==> config.mk <==
export PLATFORM = ihp-sg13g2
export DESIGN_NAME = demux_1_to_2
export DESIGN_NICKNAME = d
export VERILOG_FILES = /design/src/rtl/demux_pkg.sv /design/src/rtl/sat_counter.sv /design/src/rtl/demux_1_to_2.sv
export SDC_FILE = /design/constraint.sdc
export NUM_CORES = 1
export LEC_CHECK = 0
export BUFFER_PORTS_ARGS = -buffer_cell sg13g2_buf_2
export CORE_AREA = 25 25 108 103
export CTS_CLUSTER_DIAMETER = 150
export DETAILED_ROUTE_END_ITERATION = 8
export DIE_AREA = 0 0 133 128
export HOLD_SLACK_MARGIN = 0.05
export PLACE_DENSITY = 0.83
export SETUP_SLACK_MARGIN = 0.02
export SYNTH_ARGS = -nofsm -noshare
export SYNTH_HDL_FRONTEND = slang
export SYNTH_HIERARCHICAL = 1
export SYNTH_SLANG_ARGS = --single-unit
==> constraint.sdc <==
create_clock -name clk -period 1.6 [get_ports clk]
set_clock_uncertainty 0.05 [all_clocks]
set_input_delay 0.08 -clock clk [delete_from_list [all_inputs] [get_ports clk]]
set_output_delay 0.08 -clock clk [all_outputs]
set_load 0.01 [all_outputs]
==> src/rtl/demux_pkg.sv <==
// Shared constants for the 1-to-2 demux: default sizes and channel indices.
package demux_pkg;

  localparam int DEMUX_WIDTH_DEF = 1;
  localparam int DEMUX_CNT_W_DEF = 16;

  // Channel indices into the routed-output arrays
  localparam int CH_A   = 0;
  localparam int CH_B   = 1;
  localparam int NUM_CH = 2;

endpackage

==> src/rtl/sat_counter.sv <==
// Saturating up-counter with synchronous clear; sticks at all-ones.
module sat_counter #(
  parameter int CNT_W = demux_pkg::DEMUX_CNT_W_DEF
) (
  input  logic             clk,
  input  logic             rst_n,
  input  logic             clr,
  input  logic             inc,
  output logic [CNT_W-1:0] count
);

  // Reset beats clear, clear beats increment; hold once saturated
  always_ff @(posedge clk) begin
    if (!rst_n)
      count <= '0;
    else if (clr)
      count <= '0;
    else if (inc && (count != {CNT_W{1'b1}}))
      count <= count + 1'b1;
  end

endmodule

==> src/rtl/demux_1_to_2.sv <==
// 1-to-2 demux: combinational routing, registered copies, and per-channel
// saturating counts of cycles in which each routed output is nonzero.
module demux_1_to_2
  import demux_pkg::*;
#(
  parameter int WIDTH = DEMUX_WIDTH_DEF,
  parameter int CNT_W = DEMUX_CNT_W_DEF
) (
  input  logic             clk,
  input  logic             rst_n,
  input  logic [WIDTH-1:0] in,
  input  logic             sel,
  input  logic             clr,
  output logic [WIDTH-1:0] a,
  output logic [WIDTH-1:0] b,
  output logic [WIDTH-1:0] a_q,
  output logic [WIDTH-1:0] b_q,
  output logic [CNT_W-1:0] cnt_a,
  output logic [CNT_W-1:0] cnt_b
);

  logic [NUM_CH-1:0][WIDTH-1:0] route;
  logic [NUM_CH-1:0][WIDTH-1:0] route_q;
  logic [NUM_CH-1:0][CNT_W-1:0] cnt;

  // Exactly one channel can carry data, so a and b are never both nonzero
  always_comb begin
    route       = '0;
    route[CH_A] = sel ? '0 : in;
    route[CH_B] = sel ? in : '0;
  end

  // One-cycle registered copy of both routed outputs
  always_ff @(posedge clk) begin
    if (!rst_n)
      route_q <= '0;
    else
      route_q <= route;
  end

  // One activity counter per channel, bumped whenever that channel is nonzero
  for (genvar g = 0; g < NUM_CH; g++) begin : g_ch
    sat_counter #(.CNT_W(CNT_W)) u_cnt (
      .clk   (clk),
      .rst_n (rst_n),
      .clr   (clr),
      .inc   (|route[g]),
      .count (cnt[g])
    );
  end

  assign a     = route[CH_A];
  assign b     = route[CH_B];
  assign a_q   = route_q[CH_A];
  assign b_q   = route_q[CH_B];
  assign cnt_a = cnt[CH_A];
  assign cnt_b = cnt[CH_B];

endmodule

==> Yosys cells after proc, flatten, opt, wreduce, memory -nomap -nowiden <==
Index checks and enable logic that the tools add are counted.
{ "totals": {"ff_bits": 34, "in_bits": 5, "elab_cells": 14} }
{ "op_classes": {"addsub": 2, "eq_ne": 2, "n_mux": 2, "bitwise": 1, "reduce_logical": 3} }
{ "ops": {"columns": ["operator", "n"], "rows": [
  ["adder 16 x 1 -> 16 bit, second input constant", 2],
  ["!= test 16 bit, second input constant", 2],
  ["logical AND 1 bit", 2],
  ["two-way mux 1 bit", 2],
  ["OR reduction 2 bit", 1],
  ["inverter 1 bit", 1]
]} }

==> Logic depth before layout (Yosys ltp) <==
Gate-level depths: netlist (run 1).
{ "logic_depth": {"depth_word": 2, "ltp_mapped": 6, "depth_no_buf": 5} }

==> By module <==
The synthesis (run 1) kept the hierarchy.
{ "by_module_without_submodules": {"columns": ["mod", "instances", "cells_per_inst", "area_each_um2", "seq_area_each_um2"], "rows": [
  ["sat_counter", 2, 95, 1578.5, 783.8],
  ["demux_1_to_2", 1, 8, 150.6, 98.0]
]} }

==> Least setup slack after synthesis (run 1) <==
OpenSTA, ideal clock, no wires.
{ "synth_path": {"path_kind": "input -> register", "startpoint": "input port in", "endpoint": "register g_ch[0].u_cnt.count[10]", "arrival_ps": 1045, "required_time_ps": 1432, "path_slack_ps": 387, "path_stages": 6, "n_path_buf": 1, "path_cell_list": "nor2b_1 -> nand3_1 -> buf_1 -> nor3_2 -> nand4_1 -> mux2_1"} }
{ "synth_via": {"elab_chain_cells": 2} }
{ "synth_rtl": {"columns": ["item", "line", "source"], "rows": [
  ["from (decl)", "demux_1_to_2.sv:11", "input logic [WIDTH-1:0] in,"],
  ["two-way mux 1 bit", "demux_1_to_2.sv:29", "route[CH_A] = sel ? '0 : in;"],
  ["logical AND 1 bit", "sat_counter.sv:18", "else if (inc && (count != {CNT_W{1'b1}}))"],
  ["to (signal assigned)", "sat_counter.sv:19", "count <= count + 1'b1;"],
  ["to (decl)", "sat_counter.sv:9", "output logic [CNT_W-1:0] count"]
]} }
Every way passes these cells.
A chain may end at the register's enable or synchronous reset.

==> Worst setup path after layout (run 1) <==
{ "layout_path": {"startpoint": "input port in", "endpoint": "register g_ch[0].u_cnt.count[12]"} }
The elaborated chain is that of the path after synthesis.

==> impl_metrics.yaml, run 1 <==
hold_path:
  hold_end: "g_ch[1].u_cnt/count[5]$_SDFFE_PP0P_"
  hp-start: "rst_n"
  hold_path_depth: 3
  hold_class: "input port to flop"
global_routing:
  antenna_found_initial: 0
  grt_first_pass_wirelength_mm: 9.72
  grtUsageTotal_pct: 5.21
  grt-ovfl-total: 0
  grt_start_max_net_pins: 9
  grt_pass1_vias: 1557
synthesis:
  synth.avg_cell_area_um2: 16.7
  ys_ff_latch: 34
  seq_area_frac_synth_pct: 50.4
  synth_cell_types: 22
  ys_warn_count: 5
  netlist_instances: 198
  netlist_area_um2: 3310
timing:
  finalSetupViolations: 0
  final.period_utilization_pct: 87.4
  slew_violations: 0
  worst_slack_ns: 0.201
  rsz0062_at_grt: "false"
  drv_fanout: 0
  finalHoldViolations: 0
  max-slew-margin-rel_pct: 84.9
  tns_ns: 0
  max_freq_ghz: 0.715
  period_needed_ns: 1.40
  tightest_slew_ns: 0.378
cts:
  cts-hold-fix-buffers: 4
  htree_num_levels: 3
  cts_sinks: 34
  numCtsBuffers: 9
  worstSkewPairLatency_ns: 0.22
  path_clk_slew_ns: 0.04
  clk_path_buf_depth: 2
  cts_resized: 0
  clockRootBuffer: "buf_4"
  cts_tree: "built"
  post-cts-setup-buffers: 0
floorplan:
  die_height_um: 128
  core_area_um2: 6240
  num_io_pins: 41
  nWellTaps: 0
  die_x_um: 133
  num_rows: 20
  dieArea_um2: 17000
  initial_core_util_pct: 53.0
layout:
  n_antenna_cell: 0
  drive_gt1_share_pct: 19.9
  design_area_um2: 4150
  fin_nets: 292
  syn_to_final_growth_pct: 25.4
pwr:
  clkPwrFrac_pct: 26.4
  sw_frac_of_total_pct: 15.1
  peakVddDrop_v: 0.00277
  p_comb_share_pct: 3.0
  switchingPower_mw: 0.247
  leakage_nw: 148
  power_density_nw_per_um2: 394
  power.internal_mw: 1.39
  power_frac_seq_pct: 70.6
detailed_routing:
  wl_per_cell_um: 21.7
  num_vias: 1608
  drt_wl_total_mm: 6.32
  routed_via_density: 5.53
  route.detailed.drc: 0
  dr.pass1.iters: 4
  ant_nets: 0
  drtIter0Drc: 124
critical_path:
  r2r-start: "g_ch[0].u_cnt/count[5]$_SDFFE_PP0P_"
  crit_type: "input port to flop"
  rrSetupSlack_ns: 0.25
  cp-start-kind: "input port"
  endpoint_kind: "flop"
  critPathRequiredTime_ns: 1.66
  r2r-end: "g_ch[0].u_cnt/count[10]$_SDFFE_PP0P_"
  cp_max_fo: 5
  ff2ff_path_depth: 5
  arrival_ns: 1.46
placed_design:
  placed_cell_area_um2: 3920
  io_buffer_count: 40
  dp_hpwl_mm: 4.96
  pre_cts_ws_ns: 0.277
  place_congestion: 0.499
outcome:
  status: "finished, final reports clean"
flow_run:
  drv_cap: 0
power groups by stage:
stage          combinational [mW]  sequential (mW)  clock [mW]
2_1_floorplan              0.0248             1.17           0
3_3_place_gp               0.0417             1.17           0
3_5_place_dp               0.0421             1.17           0
4_1_cts                    0.0475             1.15       0.440
5_1_grt                    0.0550             1.15       0.479
6_report                   0.0490             1.15       0.431
state kept, by name (all words and copies together) (netlist names):
name and flops:
a_q 1, b_q 1, g_ch.u_cnt/count 32
Yosys cell counts, drive strengths merged:
library cell,number,area (µm²)
a21oi,26,236
inv,2,10.9
nand4,6,65.3
o21ai,8,72.6
dfrbpq,34,1670
and3,5,63.5
nor3,12,138
nor4,6,109
nand3,22,200
buf,6,43.5
nor2,19,138
and4,2,29.0
mux2,8,145
or3,6,76.2
nand2b,6,54.4
nor2b,3,27.2
tiehi,3,21.8
xnor2,2,29.0
and2,13,118
nand2,9,65.3
through the flow:
step	cells	utilization, %	power (mW)	hold slack (ns)
2_1_floorplan	229	-	1.19	0.0859
3_3_place_gp	272	62.8	1.21	0.177
3_5_place_dp	272	62.8	1.21	0.176
4_1_cts	291	66.5	1.64	0.113
5_1_grt	291	66.5	1.69	0.128
6_report	291	66.5	1.63	0.114
how the worst max path moves through the flow:
stage	slack (ns)	start	cells past startpoint	end
6_report	0.20	in	8	g_ch[0].u_cnt/count[12]$_SDFFE_PP0P_
5_1_grt	0.1	in	8	g_ch[0].u_cnt/count[10]$_SDFFE_PP0P_
4_1_cts	0.21	in	8	g_ch[0].u_cnt/count[12]$_SDFFE_PP0P_
3_5_place_dp	0.28	g_ch[0].u_cnt/count[5]$_SDFFE_PP0P_	5	g_ch[0].u_cnt/count[10]$_SDFFE_PP0P_
3_3_place_gp	0.32	g_ch[1].u_cnt/count[4]$_SDFFE_PP0P_	4	g_ch[1].u_cnt/count[1]$_SDFFE_PP0P_
2_1_floorplan	0.39	in	6	g_ch[0].u_cnt/count[10]$_SDFFE_PP0P_
layout by cell type (no fill, tap or decap):
master          n
mux2_1          8
and2_1         13
dlygate4sd3_1   4
buf_1           8
xnor2_1         2
and4_1          2
nor3_1          8
nand2b_1        6
dfrbpq_1       34
nand3_1        22
nor2_1         19
o21ai_1         8
buf_4           9
nor4_1          2
buf_2          41
and3_1          5
nand2_1         9
nor2b_1         3
nor4_2          4
nand4_1         6
nor3_2          4
or3_1           6
inv_1           8
tiehi          34
a21oi_1        26
critical path, cell delays in order:
cell and delay, ns:
dlygate4sd3_1 0.35, buf_2 0.08, nor2b_1 0.11, nand3_1 0.14, buf_1 0.16, nor4_2 0.24, nand3_1 0.14, mux2_1 0.15
metal layers:
layer | vias up | global-route usage (%) | routed length [µm]
Metal1 | 887 | - | -
Metal2 | 685 | 13.6 | 3530
Metal3 | 36 | 7.96 | 2640
Metal4 | 0 | 0 | 142
Metal5 | - | 0 | 0
kinds of logic after synthesis:
kind of cell / synth area share, %
AND/OR/NAND/NOR: 32.7
AO/OA/AOI/OAI: 9.33
flip-flops: 50.4
multiplexers: 4.39
buffers and inverters: 1.65
other: 0.658
XOR/XNOR: 0.878
area by class of cell:
cell class	count	area, µm²
repair buffers	53	495
clock buffers	9	131
fillers	322	2090
clock inverters	6	32.7
flip-flops and latches	34	1670
multi-input cells	153	1570
tie cells	34	247
inverters	2	10.9
Power figures use the tool's default switching activity.
==> run 2: changes to the inputs <==
--- a/config.mk
+++ b/config.mk
@@ -13,4 +13,5 @@
 export HOLD_SLACK_MARGIN = 0.05
 export PLACE_DENSITY = 0.83
+export REMOVE_ABC_BUFFERS = 1
 export SETUP_SLACK_MARGIN = 0.02
 export SYNTH_ARGS = -nofsm -noshare
==> constraint.sdc (replaced) <==
create_clock -name clk -period 1.6 [get_ports clk]
set_clock_uncertainty 0.05 [all_clocks]
set_input_delay 0.32 -clock clk [delete_from_list [all_inputs] [get_ports clk]]
set_output_delay 0.32 -clock clk [all_outputs]
set_load 0.01 [all_outputs]
==> run 2 against run 1 <==
Core utilization down 0.96 points. Largest power group unchanged. Combinational power down 9.0%. Via count grew 0.75%. Critical endpoint is now g_ch[0].u_cnt/count[1]$_SDFFE_PP0P_. Highest routed layer unchanged. Sequential power about the same. Maximum frequency up 2.2%.
==> impl_metrics.yaml, run 2 (synthesis gave the netlist of run 1 again) <==
outcome:
  status: "finished, final reports clean"
cts:
  cts_resized: 0
  htree_num_levels: 3
  post-cts-setup-buffers: 0
  worstSkewPairLatency_ns: 0.22
  cts-hold-fix-buffers: 0
  clk_path_buf_depth: 2
  cts_tree: "built"
  cts_sinks: 34
  numCtsBuffers: 9
  clockRootBuffer: "buf_4"
  path_clk_slew_ns: 0.04
layout:
  design_area_um2: 4090
  syn_to_final_growth_pct: 23.6
  drive_gt1_share_pct: 19.8
  final_cell_mix: "buf_2 (40), dfrbpq_1 (34), tiehi (34)"
  fill_cells: 326
  instances_no_fill: 288
  largest_reg_flops: 32
  regMostFlops: "g_ch.u_cnt/count"
  mostFrequentLayoutCell: "buf_2"
  n_antenna_cell: 0
  fin_nets: 289
flow_run:
  drv_cap: 0
critical_path:
  cp-start-kind: "flop"
  crit_type: "flop to flop"
  endpoint_kind: "flop"
  arrival_ns: 1.40
  cp_max_fo: 8
  critPathRequiredTime_ns: 1.63
timing:
  final.period_utilization_pct: 85.5
  period_needed_ns: 1.37
  fin_hold_ws_ns: 0.183
  finalSetupViolations: 0
  max_freq_ghz: 0.731
  max-slew-margin-rel_pct: 84.4
  rsz0062_at_grt: "false"
  tightest_slew_ns: 0.391
  tns_ns: 0
  slew_violations: 0
  finalHoldViolations: 0
  drv_fanout: 0
  worst_slack_ns: 0.232
pwr:
  peakVddDrop_v: 0.00456
  power_density_nw_per_um2: 396
  leakage_nw: 152
detailed_routing:
  drtIter0Drc: 137
  num_vias: 1620
  drt_wl_total_mm: 6.26
  wl_metal3_mm: 2.74
  route.detailed.drc: 0
  wl_metal2_mm: 3.44
  dr.pass1.iters: 4
  ant_nets: 0
  wl_per_cell_um: 21.7
  metal4_length_um: 81
  routed_via_density: 5.63
global_routing:
  grtUsageTotal_pct: 5.20
  grt_pass1_vias: 1617
  grt_first_pass_wirelength_mm: 9.99
  grt-ovfl-total: 0
  antenna_found_initial: 0
  grt_start_max_net_pins: 9
placed_design:
  place_congestion: 0.516
  placed_cell_area_um2: 3920
  io_buffer_count: 40
  dp_hpwl_mm: 4.98
  dp_cells: 273
  pre_cts_ws_ns: 0.134
floorplan:
  nWellTaps: 0
  core_area_um2: 6240
  num_io_pins: 41
  die_height_um: 128
  initial_core_util_pct: 53.0
  num_rows: 20
  die_x_um: 133
  dieArea_um2: 17000
hold_path:
  hold_class: "input port to flop"
==> run 2: area by class of cell <==
cell class / count / area (µm²) / share of cell area [%]
flip-flops and latches: 34 / 1670 / 40.7
clock buffers: 9 / 131 / 3.20
tie cells: 34 / 247 / 6.04
clock inverters: 6 / 32.7 / 0.799
inverters: 2 / 10.9 / 0.266
repair buffers: 50 / 435 / 10.7
multi-input cells: 153 / 1570 / 38.3
==> run 2: per-layer routing <==
metal	global-route usage [%]	part of all wire [%]
Metal2	13.2	55
Metal3	8.23	44
Metal4	0	1.3
Metal5	0	0
==> run 2: final timing paths <==
path / endpoint / cells past startpoint / slack, ns / start
setup / recovery: g_ch[0].u_cnt/count[1]$_SDFFE_PP0P_ / 4 / 0.23 / g_ch[0].u_cnt/count[5]$_SDFFE_PP0P_
hold / removal: a_q$_SDFF_PN0_ / 2 / 0.18 / sel
setup reg to reg: g_ch[0].u_cnt/count[1]$_SDFFE_PP0P_ / 4 / 0.23 / g_ch[0].u_cnt/count[5]$_SDFFE_PP0P_
hold reg to reg: g_ch[0].u_cnt/count[3]$_SDFFE_PP0P_ / 2 / 0.26 / g_ch[0].u_cnt/count[3]$_SDFFE_PP0P_
==> run 2: where the power goes <==
part	switching [mW]	internal (mW)
clock network	0.203	0.217
registers	0.00170	1.15
logic	0.0317	0.0129
==> run 2: metrics by stage <==
step | utilization [%] | total power [mW]
finish | 65.5 | 1.62
floorplan | - | 1.19
global placement | 62.9 | 1.21
global route | 65.5 | 1.68
CTS | 65.5 | 1.63
detailed placement | 62.9 | 1.21
==> run 2: worst max-delay path, cell delays in order (launching register included) <==
cell,delay (ns)
dfrbpq_1,0.24
nand4_1,0.25
nor4_2,0.41
a21oi_1,0.14
nor3_1,0.13
==> run 3: changes to the inputs <==
CORE_AREA = 25 25 96 116   (was 25 25 108 103)
DIE_AREA = 0 0 121 141   (was 0 0 133 128)
PLACE_DENSITY = 0.82   (was 0.83)
==> run 3 against run 2 <==
Sequential power barely moved. Setup slack worse by 0.042 ns. Critical path depth unchanged. Core utilization up 1.4 points. Flip-flop and latch count stayed put. Sequential share of layout area fell by 0.14 points. Wire length decreased by 4.5%. First-iteration DRC count decreased by 30%. Maximum frequency is 3.0% lower. Via count is 0.62% lower. Critical endpoint is now g_ch[1].u_cnt/count[1]$_SDFFE_PP0P_.
==> impl_metrics.yaml, run 3 (synthesis gave the netlist of run 1 again) <==
layout:
  ff_latch_area_um2: 1670
  largest_reg_flops: 32
  n_antenna_cell: 0
  regMostFlops: "g_ch.u_cnt/count"
  fill_cells: 319
  fin_util_pct: 66.9
  fin_nets: 291
  syn_to_final_growth_pct: 24.0
  final_cell_mix: "buf_2 (40), dfrbpq_1 (34), tiehi (34)"
  drive_gt1_share_pct: 19.7
  mostFrequentLayoutCell: "buf_2"
  multi_input_area_um2: 1570
detailed_routing:
  ant_nets: 0
  wl_per_cell_um: 20.6
  route.detailed.drc: 0
  routed_via_density: 5.55
  dr.pass1.iters: 4
  drtIter0Drc: 96
  num_vias: 1610
  drt_wl_total_mm: 5.98
timing:
  drv_fanout: 0
  period_needed_ns: 1.41
  slew_violations: 0
  tns_ns: 0
  max-slew-margin-rel_pct: 83.9
  final.period_utilization_pct: 88.1
  worst_slack_ns: 0.190
  finalSetupViolations: 0
  tightest_slew_ns: 0.405
  finalHoldViolations: 0
  rsz0062_at_grt: "false"
  max_freq_ghz: 0.709
pwr:
  power_density_nw_per_um2: 395
  leakage_nw: 144
  total_power_mw: 1.62
  peakVddDrop_v: 0.00387
floorplan:
  core_area_um2: 6130
  initial_core_util_pct: 53.9
  die_x_um: 121
  num_io_pins: 41
  dieArea_um2: 17100
  nWellTaps: 0
  die_height_um: 141
  num_rows: 23
cts:
  worstSkewPairLatency_ns: 0.22
  clk_path_buf_depth: 2
  cts_tree: "built"
  cts_sinks: 34
  path_clk_slew_ns: 0.04
  htree_num_levels: 3
  cts-hold-fix-buffers: 0
  numCtsBuffers: 9
  cts_resized: 0
  post-cts-setup-buffers: 0
  clockRootBuffer: "buf_4"
hold_path:
  hold_class: "input port to flop"
global_routing:
  grt_pass1_vias: 1594
  antenna_found_initial: 0
  top_usage_layer: "Metal2"
  gr-usage-metal2_pct: 13.7
  grt_start_max_net_pins: 9
  grt_first_pass_wirelength_mm: 9.58
  metal3_usage_pct: 7.84
  grtUsageTotal_pct: 5.25
  grt-ovfl-total: 0
  grt_use_metal4_pct: 0.0828
placed_design:
  io_buffer_count: 40
  pre_cts_ws_ns: 0.157
  place_congestion: 0.526
  dp_hpwl_mm: 4.73
critical_path:
  endpoint_kind: "flop"
  cp_max_fo: 8
  crit_type: "flop to flop"
  cp-start-kind: "flop"
  critPathRequiredTime_ns: 1.64
  arrival_ns: 1.45
flow_run:
  drv_cap: 0
outcome:
  status: "finished, final reports clean"
-- run 3: cell types whose count changed in the layout (fill, tap and decap cells not counted), sizes merged --
| cell | before | now |
|---|---|---|
| buf | 59 | 61 |
-- run 3: per-stage QoR --
stage               cells  hold WS, ns  cell area, µm²
floorplan             223        0.259            3490
global placement      275        0.254            3940
detailed placement    275        0.258            3940
CTS                   290        0.174            4100
global route          290        0.167            4100
finish                290        0.184            4100
-- run 3: worst paths after layout --
check                                            start                              endpoint  slack (ns)  cells past startpoint
setup reg to reg   g_ch[1].u_cnt/count[5]$_SDFFE_PP0P_   g_ch[1].u_cnt/count[1]$_SDFFE_PP0P_        0.19                      4
setup / recovery   g_ch[1].u_cnt/count[5]$_SDFFE_PP0P_   g_ch[1].u_cnt/count[1]$_SDFFE_PP0P_        0.19                      4
hold reg to reg   g_ch[0].u_cnt/count[13]$_SDFFE_PP0P_  g_ch[0].u_cnt/count[13]$_SDFFE_PP0P_        0.26                      2
hold / removal                                     sel                        a_q$_SDFF_PN0_        0.18                      2
-- run 3: area by class of cell --
class	instances	share of cell area, %
clock buffer	9	3.18
clock inverter	6	0.796
inverter	2	0.265
multi-input combinational	153	38.2
sequential	34	40.6
tie	34	6.02
timing repair buffer	52	11.0
-- run 3: routing by layer --
metal | wire (µm) | share of wire [%] | vias up
Metal1 | - | - | 887
Metal2 | 3330 | 56 | 692
Metal3 | 2550 | 43 | 31
Metal4 | 91 | 1.5 | 0
Metal5 | 0 | 0 | -
-- run 3: worst max-delay path: stages, from the launching register on --
cell and delay (ns):
dfrbpq_1 0.25, nand4_1 0.30, nor4_2 0.43, a21oi_1 0.14
nor3_1 0.11
-- run 3: power by group --
part	internal (mW)	switching [mW]	total, mW
clock network	0.217	0.205	0.422
registers	1.15	0.00168	1.15
logic	0.0135	0.0303	0.0439
total	1.38	0.237	1.62
